===== src/rtl/dfd_unpack_pkg.sv =====
// Shared configuration, entry type and ring-pointer arithmetic for the
// DFD trace unpack FIFO and its gather network.
package dfd_unpack_pkg;

    localparam int NUM_IN    = 4;
    localparam int NUM_OUT   = 8;
    localparam int DATA_SIZE = 10;
    localparam int DEPTH     = 16;   // power of 2, >= NUM_IN + NUM_OUT

    localparam int PTR_W     = $clog2(DEPTH);
    localparam int OCC_W     = $clog2(DEPTH + 1);
    localparam int IN_CNT_W  = $clog2(NUM_IN + 1);
    localparam int OUT_CNT_W = $clog2(NUM_OUT + 1);
    localparam int LANE_W    = $clog2(NUM_IN);

    typedef logic [DATA_SIZE-1:0] entry_t;

    // DEPTH is a power of 2, so dropping the carry out of PTR_W is the mod.
    function automatic logic [PTR_W-1:0] ptr_add(input logic [PTR_W-1:0] ptr,
                                                 input logic [OCC_W-1:0] inc);
        logic [OCC_W-1:0] sum;
        sum = OCC_W'(ptr) + inc;
        return sum[PTR_W-1:0];
    endfunction

endpackage


===== src/rtl/ring_gather.sv =====
// Right-rotates the ring by rd_ptr so the oldest entry lands on lane 0;
// lanes at or above rd_avail are forced to zero.
module ring_gather
    import dfd_unpack_pkg::*;
(
    input  entry_t [DEPTH-1:0]     ring,
    input  logic   [PTR_W-1:0]     rd_ptr,
    input  logic   [OUT_CNT_W-1:0] rd_avail,
    output entry_t [NUM_OUT-1:0]   lanes
);

    // NOTE: every variable written in always_comb gets a default first so no
    // path through the block can leave it unassigned and infer a latch.
    always_comb begin
        lanes = '0;
        for (int j = 0; j < NUM_OUT; j++) begin
            if (OUT_CNT_W'(j) < rd_avail) begin
                lanes[j] = ring[ptr_add(rd_ptr, OCC_W'(j))];
            end
        end
    end

endmodule


===== src/rtl/lane_unpack_fifo.sv =====
// Variable-count circular entry buffer: scatters up to NUM_IN entries per cycle
// into the ring and presents up to NUM_OUT oldest entries lane-0-aligned.
module lane_unpack_fifo
    import dfd_unpack_pkg::*;
(
    input  logic                   clk,
    input  logic                   reset_n,
    input  logic                   flush,
    input  logic                   wr_valid,
    output logic                   wr_ready,
    input  logic   [IN_CNT_W-1:0]  wr_cnt,
    input  entry_t [NUM_IN-1:0]    wr_data,
    output entry_t [NUM_OUT-1:0]   rd_data,
    output logic   [OUT_CNT_W-1:0] rd_avail,
    input  logic   [OUT_CNT_W-1:0] rd_pop_cnt,
    output logic   [OCC_W-1:0]     occupancy,
    output logic                   err
);

    logic   [PTR_W-1:0] wr_ptr_q, wr_ptr_d;
    logic   [PTR_W-1:0] rd_ptr_q, rd_ptr_d;
    logic   [OCC_W-1:0] occ_q, occ_d;
    logic               err_q, err_d;
    entry_t [DEPTH-1:0] ring_q, ring_d;

    logic               cnt_ok, push_bad, pop_bad, push_fire, pop_fire;
    logic   [OCC_W-1:0] push_cnt, pop_cnt, free_cnt;
    logic   [PTR_W-1:0] offset;

    // Status depends on registered occupancy only: no input-to-output path.
    assign free_cnt  = OCC_W'(DEPTH) - occ_q;
    assign wr_ready  = free_cnt >= OCC_W'(NUM_IN);
    assign rd_avail  = (occ_q >= OCC_W'(NUM_OUT)) ? OUT_CNT_W'(NUM_OUT)
                                                  : occ_q[OUT_CNT_W-1:0];
    assign occupancy = occ_q;
    assign err       = err_q;

    always_comb begin
        cnt_ok    = (wr_cnt != '0) && (wr_cnt <= IN_CNT_W'(NUM_IN));
        push_bad  = wr_valid && !cnt_ok;
        pop_bad   = rd_pop_cnt > rd_avail;
        push_fire = wr_valid && wr_ready && cnt_ok && !flush;
        pop_fire  = !pop_bad && !flush;
        push_cnt  = push_fire ? OCC_W'(wr_cnt) : '0;
        pop_cnt   = pop_fire ? OCC_W'(rd_pop_cnt) : '0;

        wr_ptr_d  = ptr_add(wr_ptr_q, push_cnt);
        rd_ptr_d  = ptr_add(rd_ptr_q, pop_cnt);
        occ_d     = occ_q + push_cnt - pop_cnt;
        err_d     = !flush && (push_bad || pop_bad);

        if (flush) begin
            wr_ptr_d = '0;
            rd_ptr_d = '0;
            occ_d    = '0;
        end
    end

    // Scatter: entry e takes lane (e - wr_ptr) mod DEPTH when that lane is valid.
    always_comb begin
        ring_d = ring_q;
        offset = '0;
        for (int e = 0; e < DEPTH; e++) begin
            offset = PTR_W'(e) - wr_ptr_q;
            if (push_fire && (offset < PTR_W'(wr_cnt))) begin
                ring_d[e] = wr_data[offset[LANE_W-1:0]];
            end
        end
    end

    // NOTE: state flops use non-blocking assignment so every flop samples the
    // pre-edge values regardless of statement order.
    always_ff @(posedge clk or negedge reset_n) begin
        if (!reset_n) begin
            wr_ptr_q <= '0;
            rd_ptr_q <= '0;
            occ_q    <= '0;
            err_q    <= 1'b0;
        end else begin
            wr_ptr_q <= wr_ptr_d;
            rd_ptr_q <= rd_ptr_d;
            occ_q    <= occ_d;
            err_q    <= err_d;
        end
    end

    // NOTE: ring storage is deliberately not reset; unread entries are masked
    // off by rd_avail, so clearing them would only add reset fan-out.
    always_ff @(posedge clk) begin
        ring_q <= ring_d;
    end

    ring_gather u_gather (
        .ring     (ring_q),
        .rd_ptr   (rd_ptr_q),
        .rd_avail (rd_avail),
        .lanes    (rd_data)
    );

endmodule


===== config.mk =====
export PLATFORM = ihp-sg13g2
export DESIGN_NAME = lane_unpack_fifo
export DESIGN_NICKNAME = d
export VERILOG_FILES = /design/src/rtl/dfd_unpack_pkg.sv /design/src/rtl/ring_gather.sv /design/src/rtl/lane_unpack_fifo.sv
export SDC_FILE = /design/constraint.sdc
export NUM_CORES = 1
export LEC_CHECK = 0
export BUFFER_PORTS_ARGS = -buffer_cell sg13g2_buf_2
export CAP_MARGIN = 25
export CORE_MARGIN = 20
export CORE_UTILIZATION = 50
export DETAILED_ROUTE_END_ITERATION = 10
export GPL_TIMING_DRIVEN = 0
export PLACE_DENSITY = 0.67
export REMOVE_ABC_BUFFERS = 1
export SYNTH_ARGS = -nofsm -noshare
export SYNTH_HDL_FRONTEND = slang
export SYNTH_SLANG_ARGS = --single-unit

===== constraint.sdc =====
create_clock -name clk -period 5.7 [get_ports clk]
set_input_delay 1.14 -clock clk [delete_from_list [all_inputs] [get_ports clk]]
set_output_delay 1.14 -clock clk [all_outputs]
set_load 0.005 [all_outputs]

---- Yosys cells after proc, flatten, opt, wreduce, memory -nomap -nowiden ----
Index checks and enable logic that the tools add are counted.
storage, ports and cells
  input bits .............................. 51
  logic and storage cells ................. 190
  bits in registers ....................... 174
operators by class
  $add $sub $neg .......................... 28
  order comparisons ....................... 52
  reductions and logical operators ........ 28
  mux-type cells .......................... 62
operator list
  cell                                                                                 number
  10-bit binary-select mux with 2-bit select                                           16
  10-bit binary-select mux with 4-bit select                                           8
  10-bit 2-to-1 mux                                                                    32
  4-bit by 3-bit less-than comparator with 1-bit output                                16
  2-bit by 3-bit less-than comparator with 1-bit output, second input constant         16
  4-bit by 5-bit less-than comparator with 1-bit output, second input constant         8
  4-bit subtractor, first input constant                                               8
  1-bit logical AND                                                                    23
  4-bit by 3-bit adder with 4-bit output, second input constant                        4
  3-bit by 4-bit less-than comparator with 1-bit output, first input constant          4
  4-bit 2-to-1 mux                                                                     4
  3-bit by 4-bit subtractor with 4-bit output, first input constant                    4
  4-bit by 2-bit adder with 4-bit output, second input constant                        2
  1-bit by 4-bit less-than comparator with 1-bit output, first input constant          2
  2-bit by 4-bit less-than comparator with 1-bit output, first input constant          2
  1-bit by 4-bit subtractor with 4-bit output, first input constant                    2
  2-bit by 4-bit subtractor with 4-bit output, first input constant                    2
  5-bit by 3-bit adder with 5-bit output                                               1
  5-bit by 3-bit greater-or-equal comparator with 1-bit output, second input constant  1
  5-bit by 4-bit greater-or-equal comparator with 1-bit output, second input constant  1
  5-bit 2-to-1 mux                                                                     1
  5-bit by 4-bit subtractor with 5-bit output                                          1
  5-bit subtractor, first input constant                                               1
  4-bit by 1-bit adder with 4-bit output, second input constant                        1
  8 further kinds                                                                      10

---- Depth between registers and ports, before layout ----
Gate-level depths: netlist (run 1).
  depth after elaboration ................. 9
  depth in mapped cells ................... 17

---- Cells and area by module ----
Synthesis (run 1) repeated with hierarchy kept, for this count alone.
second synthesis, totals
  cell total of the unflattened synthesis .. 1477
  area total of the unflattened synthesis .. 27057.4 um2
modules (own cells, without submodules)
  module            area an instance (um2)  cells each  instances  sequential area each (um2)
  lane_unpack_fifo  15846.7                 721         1          8524.1
  ring_gather       11210.8                 756         1          0.0

---- Least setup slack after synthesis (run 1) ----
No wires, ideal clock.
  path type ............................... input-to-reg
  start ................................... input port flush
  end ..................................... register occ_q[3] (netlist: occupancy[3])
  data required time ...................... 5.574 ns
  buffers on the path ..................... 3
  setup time .............................. 0.126 ns
  stages .................................. 13
  path slack .............................. 3.027 ns
  arrival time ............................ 2.547 ns
  cell sequence ........................... buf_4 -> nand2b_1 -> or2_1 -> buf_1 -> nor4_2 -> xnor2_1 -> mux2_1 -> a21o_1 -> buf_8 -> o21ai_1 -> a21oi_1 -> or3_1 -> a21oi_1
between the ends
  cells in the longest elaborated chain, start to end .. 6
ends and longest elaborated chain
  what                                         line                                            text
  start, declared                              lane_unpack_fifo.sv:8                           input logic flush,
  1-bit logical NOT                            lane_unpack_fifo.sv:42, lane_unpack_fifo.sv:43
  1-bit logical AND                            lane_unpack_fifo.sv:42                          push_fire = wr_valid && wr_ready && cnt_ok && !flush;
  3-bit 2-to-1 mux                             lane_unpack_fifo.sv:44                          push_cnt = push_fire ? OCC_W'(wr_cnt) : '0;
  5-bit by 3-bit adder with 5-bit output       lane_unpack_fifo.sv:49                          occ_d = occ_q + push_cnt - pop_cnt;
  5-bit by 4-bit subtractor with 5-bit output  lane_unpack_fifo.sv:49
  5-bit 2-to-1 mux *                           lane_unpack_fifo.sv:52                          if (flush) begin
  net occ_d[3]                                 lane_unpack_fifo.sv:22                          logic [OCC_W-1:0] occ_q, occ_d;
  end signal, assigned                         lane_unpack_fifo.sv:77                          occ_q <= '0;
  end signal, assigned                         lane_unpack_fifo.sv:82                          occ_q <= occ_d;
  end, declared                                lane_unpack_fifo.sv:22
The timed path passes the listed nets; every way through them passes the cells marked *.
A chain may end at the register's enable or synchronous reset.

==> metrics.cfg, run 1 <==
[outcome]
outcome=finished, violations left
failed_checks=max-fanout violations

[power]
power_mw=7.45
p_leak_nw=1530
p_per_area_nw_per_um2=245
ir_drop_mv=3.70

[drt]
ant_nets=0
viasPerCell=6.90
drc=0
wl_mm=73.8
metal4WireLength_mm=4.59
wl_metal2_mm=36.2
metal3_length_mm=32.5
drt_iter0_markers=964
vias=11800
wl_per_cell_um=43.1
drt-pass1-iter-count=5

[sta]
drv_slew=0
clock.fmax_ghz=0.183
drv_fanout=1
fin_crit_sh_pct=95.9
setup_viol=0
clock_skew_ns=0.00555
tns_ns=0
tightest_slew_ns=0.664
finalHoldViolCount=0
rsz0062_at_grt=false
fin_ws_ns=0.231
period_needed_ns=5.47
max_slew_margin_pct=73.5

[grt]
grt_remaining_overflow=0
grtUsageTotal_pct=13.1
grt_max_degree=17
grt_first_pass_wirelength_mm=103
grt_pass1_vias=11900
grt_antenna_before_repair=0

[die]
start_util_pct=50.8
dieWidth_um=270
die_area_um2=72900
rows=60
io_pins=142
core_um2=52000
die_h_um=270
taps=0

[placed_design]
dp_hpwl_mm=57.2
gp_routability_congestion=0.514
placedCellCount=1651
port_buffers=141
dp_slack_ns=0.140

[setup_path]
cp_num_buf_inv=10
cp-end-kind=primary output
cp_max_fo=8
crit_slowest_cell=buf_1
critical_path.cell_chain=nor2_2 -> buf_2 -> buf_1 -> inv_4 -> buf_1 -> buf_1 -> nor2_2 -> buf_1 -> inv_1 -> buf_1 -> nor2_2 -> buf_1 -> nor2b_1 -> buf_2
cp-start-kind=register
cp_data_arrival_time_ns=4.33
cp_top_family=buffers and inverters
crit_type=reg2out
cp_common_cell=buf_1
slowest_delay_ns=0.39
critPathRequiredTime_ns=4.56

[yosys]
synth_seq_cells=174
synth_comb_area_leader=multiplexers
synthCells=1334
synth-compound-area-share_pct=3.32
synthXorXnorAreaFrac_pct=1.87
ys_warn_count=1
synth_ff_type=dfrbpq_1
synth_area_per_cell_um2=19.8
seq_area_frac_synth_pct=32.2
synthSimpleGateAreaFrac_pct=7.35
synth_mux_area_share_pct=50.0
syn_area_um2=26400
synthDistinctLibCells=35

[clock_network]
insertion_delay_ns=0.37
cts_setup_buffers=0
cts_hold_buf=0
cts-root-buf=buf_8
htree_levels=5
cts.sinks=174
cts.clk_slew.worst_paths_ns=0.03
cts_tree=built
numCtsBuffers=49
cts_resized=3
clk_path_buf_depth=3

[cells_and_area]
drive_gt1_share_pct=12.0
fin_nets=1753
final_common_cell=mux2_1
area_growth_pct=15.1
layout_common_cells=mux2_1 (565), dfrbpq_1 (174), tiehi (160)
antenna_cells=0
instances_no_fill=1714

[hold_path]
hold_path.class=reg2reg

[flow_run]
max_cap_viol_count=0

[cell usage after synthesis, types with 13 or more instances]
| library cell | number | area, um2 |
|---|---|---|
| xor2_1 | 13 | 189 |
| buf_2 | 24 | 218 |
| and2_1 | 30 | 272 |
| inv_1 | 33 | 180 |
| nand2b_1 | 17 | 154 |
| xnor2_1 | 21 | 305 |
| a21oi_1 | 43 | 390 |
| mux2_1 | 565 | 10300 |
| nand2_1 | 28 | 203 |
| mux4_1 | 78 | 2970 |
| nor2b_1 | 45 | 408 |
| dfrbpq_1 | 174 | 8520 |
| buf_1 | 102 | 740 |
| o21ai_1 | 29 | 263 |
| nor2_1 | 47 | 341 |
[per-stage QoR]
step                area [um2]  hold slack [ns]  util (%)
floorplan                26400            0.309         -
global placement         27700            0.319      53.2
detailed placement       28800            0.322      55.4
CTS                      30400            0.331      58.5
global route             30400            0.337      58.5
finish                   30400            0.327      58.5
[state kept, by name, summed over array words and instances, names as in the netlist]
name       cells
occupancy      5
err            1
wr_ptr_q       4
ring_q       160
rd_ptr_q       4
[cells by family (layout without fill, tap and decap cells)]
logic type	count (synthesis)	after routing
multiplexers	643	643
AND/OR/NAND/NOR	217	217
buffers and inverters	175	396
flip-flops	174	174
AO/OA/AOI/OAI	90	90
XOR/XNOR	34	34
other	1	160
[layout make-up]
cell class                      count  area (um2)
Inverter                           35         198
Fill cell                        2730       21600
Sequential cell                   174        8520
Clock inverter                     14        76.2
Timing Repair Buffer              298        2420
Multi-Input combinational cell    984       16600
Tie cell                          160        1160
Clock buffer                       49        1500
[worst paths after layout]
path / from / end / slack [ns] / cells after the start
max in group asynchronous: reset_n / err / 4.42 / 2
worst max-delay path: occupancy[3] / rd_data[11] / 0.23 / 14
worst max register to register: occupancy[2] / ring_q[52] / 2.25 / 12
worst min-delay path: ring_q[31] / ring_q[31] / 0.33 / 1
worst min register to register: ring_q[31] / ring_q[31] / 0.33 / 1
min in group asynchronous: reset_n / occupancy[0] / 1.17 / 2
[metal layers]
| layer | global-route usage (%) | up-vias | part of all wire, % |
|---|---|---|---|
| Metal1 | - | 5673 | - |
| Metal2 | 31.0 | 5641 | 49 |
| Metal5 | 0.250 | - | 0.73 |
| Metal4 | 1.57 | 26 | 6.2 |
| Metal3 | 20.7 | 487 | 44 |
[worst reg2reg max path, stage delays in order (launching register included)]
cell      delay (ns)
dfrbpq_1        0.17
buf_1           0.18
buf_1           0.23
o21ai_1         0.30
buf_1           0.49
nor3_2          0.20
nor3_2          0.22
nand2_2         0.07
buf_1           0.16
buf_1           0.18
nor2_1          0.37
buf_1           0.50
mux2_1          0.26
[where the power goes]
part | switching [mW] | internal (mW) | total (mW)
clock network | 0.442 | 0.841 | 1.28
registers | 0.165 | 2.12 | 2.29
logic | 1.81 | 2.08 | 3.88
total | 2.41 | 5.04 | 7.45
Note: power is estimated with default switching activity, not from simulation.
==> run 2, diff against run 1 <==
--- a/config.mk
+++ b/config.mk
@@ -8,10 +8,10 @@
 export BUFFER_PORTS_ARGS = -buffer_cell sg13g2_buf_2
 export CAP_MARGIN = 25
 export CORE_MARGIN = 20
-export CORE_UTILIZATION = 50
+export CORE_UTILIZATION = 45
 export DETAILED_ROUTE_END_ITERATION = 10
 export GPL_TIMING_DRIVEN = 0
-export PLACE_DENSITY = 0.67
+export PLACE_DENSITY = 0.61
 export REMOVE_ABC_BUFFERS = 1
 export SYNTH_ARGS = -nofsm -noshare
 export SYNTH_HDL_FRONTEND = slang
==> metrics.cfg, run 2 (synthesis gave the netlist of run 1 again) <==
[die]
core_um2=57600
start_util_pct=45.9
die_area_um2=79800
io_pins=142
rows=63
dieWidth_um=282
taps=0
die_h_um=282

[drt]
viasPerCell=6.81
drc=0
drt_iter0_markers=790
drt-pass1-iter-count=4
wl_mm=73.2
ant_nets=0
vias=11700
wl_per_cell_um=42.7

[power]
ir_drop_mv=2.80
p_per_area_nw_per_um2=243
power_mw=7.39
p_leak_nw=1880

[placed_design]
dp_hpwl_mm=57.0
gp_routability_congestion=0.520
port_buffers=141
placedCellCount=1652

[clock_network]
cts.clk_slew.worst_paths_ns=0.03
htree_levels=5
cts_resized=0
cts_setup_buffers=0
numCtsBuffers=49
insertion_delay_ns=0.38
cts-root-buf=buf_8
clk_path_buf_depth=3
cts_tree=built
cts.sinks=174
cts_hold_buf=0

[setup_path]
r2r_start=occupancy[1]
cp_max_fo=8
cp-start-kind=register
r2r-end=ring_q[63]
r2r_cells=11
critPathRequiredTime_ns=4.56
rrSetupSlack_ns=2.21
cp-end-kind=primary output
cp_data_arrival_time_ns=3.97
crit_type=reg2out

[sta]
drv_slew=0
drv_fanout=1
rsz0062_at_grt=false
clock.fmax_ghz=0.196
period_needed_ns=5.11
fin_crit_sh_pct=89.7
tightest_slew_ns=0.797
clock_skew_ns=0.00870
finalHoldViolCount=0
setup_viol=0
max_slew_margin_pct=68.2
hold-worst-slack_ns=0.329
tns_ns=0

[grt]
grt_max_degree=17
grt_antenna_before_repair=0
grt_remaining_overflow=0
grt_pass1_vias=11800
grt_first_pass_wirelength_mm=102
grtUsageTotal_pct=11.7

[hold_path]
worstHoldPathCells=1
hold_path.class=reg2reg
hp-start=ring_q[25]
min_to=ring_q[25]

[flow_run]
max_cap_viol_count=0

[cells_and_area]
area_growth_pct=15.1
drive_gt1_share_pct=11.7
final_common_cell=mux2_1
fin_nets=1754
layout_common_cells=mux2_1 (565), dfrbpq_1 (174), tiehi (160)
multiInputGateArea_um2=16500
antenna_cells=0
registers.top_by_ff_count=ring_q
fillers=3179
largest_reg_flops=160
area.sequential_um2=8520
instances_no_fill=1715

[outcome]
failed_checks=max-fanout violations
outcome=finished, violations left

[run 2: worst max-delay path: stages (launching register included)]
cell	delay, ns
dfrbpq_1	0.23
nor2_2	0.17
buf_1	0.35
inv_4	0.10
buf_1	0.33
nor2_1	0.41
buf_1	0.39
inv_1	0.22
buf_1	0.28
a21oi_1	0.37
buf_1	0.40
nor2b_1	0.20
buf_2	0.13
[run 2: metal layers]
layer | part of all wire [%] | track usage (%) | vias to the layer above | wire length (um)
Metal1 | - | - | 5677 | -
Metal4 | 6.6 | 1.17 | 4 | 4870
Metal3 | 43 | 18.2 | 444 | 31500
Metal2 | 50 | 28.8 | 5560 | 36800
Metal5 | 0.066 | 0.0257 | - | 48
[run 2: cell type report]
class | instances | share of cell area [%]
multi-input combinational | 984 | 54.4
sequential | 174 | 28.0
timing repair buffer | 299 | 7.97
clock buffer | 49 | 4.94
tie | 160 | 3.82
inverter | 35 | 0.650
clock inverter | 14 | 0.250
[run 2: metrics by stage]
| stage | cell area [um2] | util [%] | worst slack (ns) |
|---|---|---|---|
| 2_1_floorplan | 26400 | - | -0.511 |
| 3_3_place_gp | 27700 | 48.1 | -2.57 |
| 3_5_place_dp | 28800 | 50.1 | 1.01 |
| 4_1_cts | 30400 | 52.8 | 0.584 |
| 5_1_grt | 30400 | 52.8 | 0.362 |
| 6_report | 30400 | 52.8 | 0.588 |
[run 2: worst max-delay path by stage]
| stage | to | startpoint | cells past startpoint |
|---|---|---|---|
| floorplan | rd_data[60] | rd_ptr_q[1] | 3 |
| global placement | rd_data[66] | rd_ptr_q[1] | 4 |
| detailed placement | rd_data[26] | occupancy[3] | 12 |
| CTS | rd_data[26] | occupancy[3] | 12 |
| global route | rd_data[26] | occupancy[3] | 12 |
| finish | rd_data[26] | occupancy[3] | 12 |
[run 2: report_power, final]
| part | total, mW | internal (mW) | switching (mW) |
|---|---|---|---|
| Combinational | 3.81 | 2.07 | 1.74 |
| Clock | 1.29 | 0.841 | 0.444 |
| Sequential | 2.30 | 2.12 | 0.172 |
==> run 3, diff against run 2 <==
--- a/config.mk
+++ b/config.mk
@@ -5,6 +5,7 @@
 export SDC_FILE = /design/constraint.sdc
 export NUM_CORES = 1
 export LEC_CHECK = 0
+export ABC_AREA = 1
 export BUFFER_PORTS_ARGS = -buffer_cell sg13g2_buf_2
 export CAP_MARGIN = 25
 export CORE_MARGIN = 20
==> metrics.cfg, run 3 <==
[setup_path]
crit_type=reg2out
cp_num_buf_inv=7
cp_max_fo=8
slowest_delay_ns=0.49
critical_path.cell_chain=nor2_2 -> buf_1 -> buf_1 -> inv_1 -> nor2_1 -> buf_1 -> inv_1 -> nor2_1 -> buf_1 -> a21oi_1 -> buf_2
crit_slowest_cell=nor2_1
rrSetupSlack_ns=1.09
critPathRequiredTime_ns=4.56
cp-end-kind=primary output
cp-start-kind=register
cp_common_cell=buf_1
cp_top_family=buffers and inverters
cp_data_arrival_time_ns=3.79

[grt]
grt_max_degree=17
metal2_usage_pct=34.4
grt_util_metal4_pct=1.41
metal3_usage_pct=23.8
grtUsageTotal_pct=14.6
grt_remaining_overflow=0
gr-max-usage-layer=Metal2
grt_antenna_before_repair=0
grt_pass1_vias=16100
grt_first_pass_wirelength_mm=129

[drt]
drt-pass1-iter-count=5
wl_mm=93.1
drt_iter0_markers=1606
drc=0
viasPerCell=6.32
wl_per_cell_um=32.5
ant_nets=0
vias=18100

[die]
core_um2=59300
taps=0
die_h_um=286
dieWidth_um=286
start_util_pct=45.8
die_area_um2=81700
io_pins=142
rows=64

[sta]
rsz0062_at_grt=false
setup_viol=0
hold-worst-slack_ns=0.316
tightest_slew_ns=0.614
fin_crit_sh_pct=86.4
finalHoldViolCount=0
max_slew_margin_pct=75.5
clock.fmax_ghz=0.203
drv_fanout=1
drv_slew=0
clock_skew_ns=0.00751
period_needed_ns=4.93
fin_ws_ns=0.774

[cells_and_area]
layout_common_cells=nand2_1 (670), o21ai_1 (591), inv_1 (285)
registers.top_by_ff_count=ring_q
instances_no_fill=2866
final_common_cell=nand2_1
area_growth_pct=15.2
fin_nets=2905
final_area_um2=31300
antenna_cells=0
largest_reg_flops=160
fillers=3692
drive_gt1_share_pct=7.57

[placed_design]
gp_routability_congestion=0.493
dp_slack_ns=0.981
dp_hpwl_mm=75.1
port_buffers=141
placedCellCount=2803
place_area_um2=29700

[yosys]
synthXorXnorAreaFrac_pct=1.07
synthDistinctLibCells=30
synth_comb_area_leader=simple AND/OR/NAND/NOR gates
synth_top_area_cell=dfrbpq_1
seq_area_frac_synth_pct=31.3
synth_common_cells=nand2_1 (670), o21ai_1 (591), inv_1 (271)
synth_top_area_share_pct=31.3
syn_area_um2=27200
synthCells=2476
synth_most_common_cell=nand2_1
synth_mux_area_share_pct=1.33
ys_warn_count=1
synthSimpleGateAreaFrac_pct=29.2
synth_seq_cells=174
synth_area_per_cell_um2=11.0
synth_ff_type=dfrbpq_1
synth_area_leaders=dfrbpq_1 (31%), o21ai_1 (20%), nand2_1 (18%)
synth-compound-area-share_pct=25.0

[clock_network]
insertion_delay_ns=0.38
cts-root-buf=buf_8
cts_hold_buf=0
clk_path_buf_depth=3
htree_levels=5
numCtsBuffers=49
cts_resized=0
cts_setup_buffers=0
cts_tree=built
cts.sinks=174
cts.clk_slew.worst_paths_ns=0.03

[power]
p_per_area_nw_per_um2=227
p_leak_nw=1860
power_mw=7.12
ir_drop_mv=13.7

[flow_run]
max_cap_viol_count=0

[outcome]
failed_checks=max-fanout violations
outcome=finished, violations left

[hold_path]
hold_path.class=reg2reg

run 3: cells by family after synthesis:
family | after synthesis
simple gates | 1018
compound gates | 737
buf+inv | 506
flops | 174
xor+xnor | 20
mux | 20
other cells | 1
run 3: cell type report:
class / instances / area, um2 / area share [%]
Clock buffer: 49 / 1500 / 4.80
Clock inverter: 14 / 76.2 / 0.243
Inverter: 276 / 1520 / 4.85
Multi-Input combinational cell: 1795 / 15400 / 49.1
Sequential cell: 174 / 8520 / 27.2
Tie cell: 160 / 1160 / 3.71
Timing Repair Buffer: 398 / 3140 / 10.0
run 3: where the power goes:
part | switching (mW) | internal (mW)
registers | 0.157 | 2.25
clock network | 0.452 | 0.842
logic | 2.25 | 1.16
run 3: path summary, 6_finish.rpt:
kind / start / end / depth (start not counted)
min in group asynchronous: reset_n / occupancy[0] / 2
min reg2reg: ring_q[143] / ring_q[143] / 2
max: occupancy[4] / rd_data[16] / 11
max in group asynchronous: reset_n / rd_ptr_q[0] / 2
max reg2reg: wr_ptr_q[1] / ring_q[145] / 18
min: ring_q[143] / ring_q[143] / 2
run 3: per-layer routing:
metal   wire length, um  vias up
Metal1                -     8668
Metal5              592        -
Metal2            41300     8336
Metal3            41700     1058
Metal4             9500       56
run 3: worst min-delay path, delay by kind of cell (launching register included):
family,cells,cell delay (ns)
AO/OA/AOI/OAI,1,0.06
flip-flops,1,0.17
buffers and inverters,1,0.05
run 3: metrics by stage:
step	setup TNS, ns	utilization (%)
2_1_floorplan	-62.96	-
3_3_place_gp	-190.06	47.0
3_5_place_dp	0	50.1
4_1_cts	0	52.8
5_1_grt	0	52.8
6_report	0	52.8
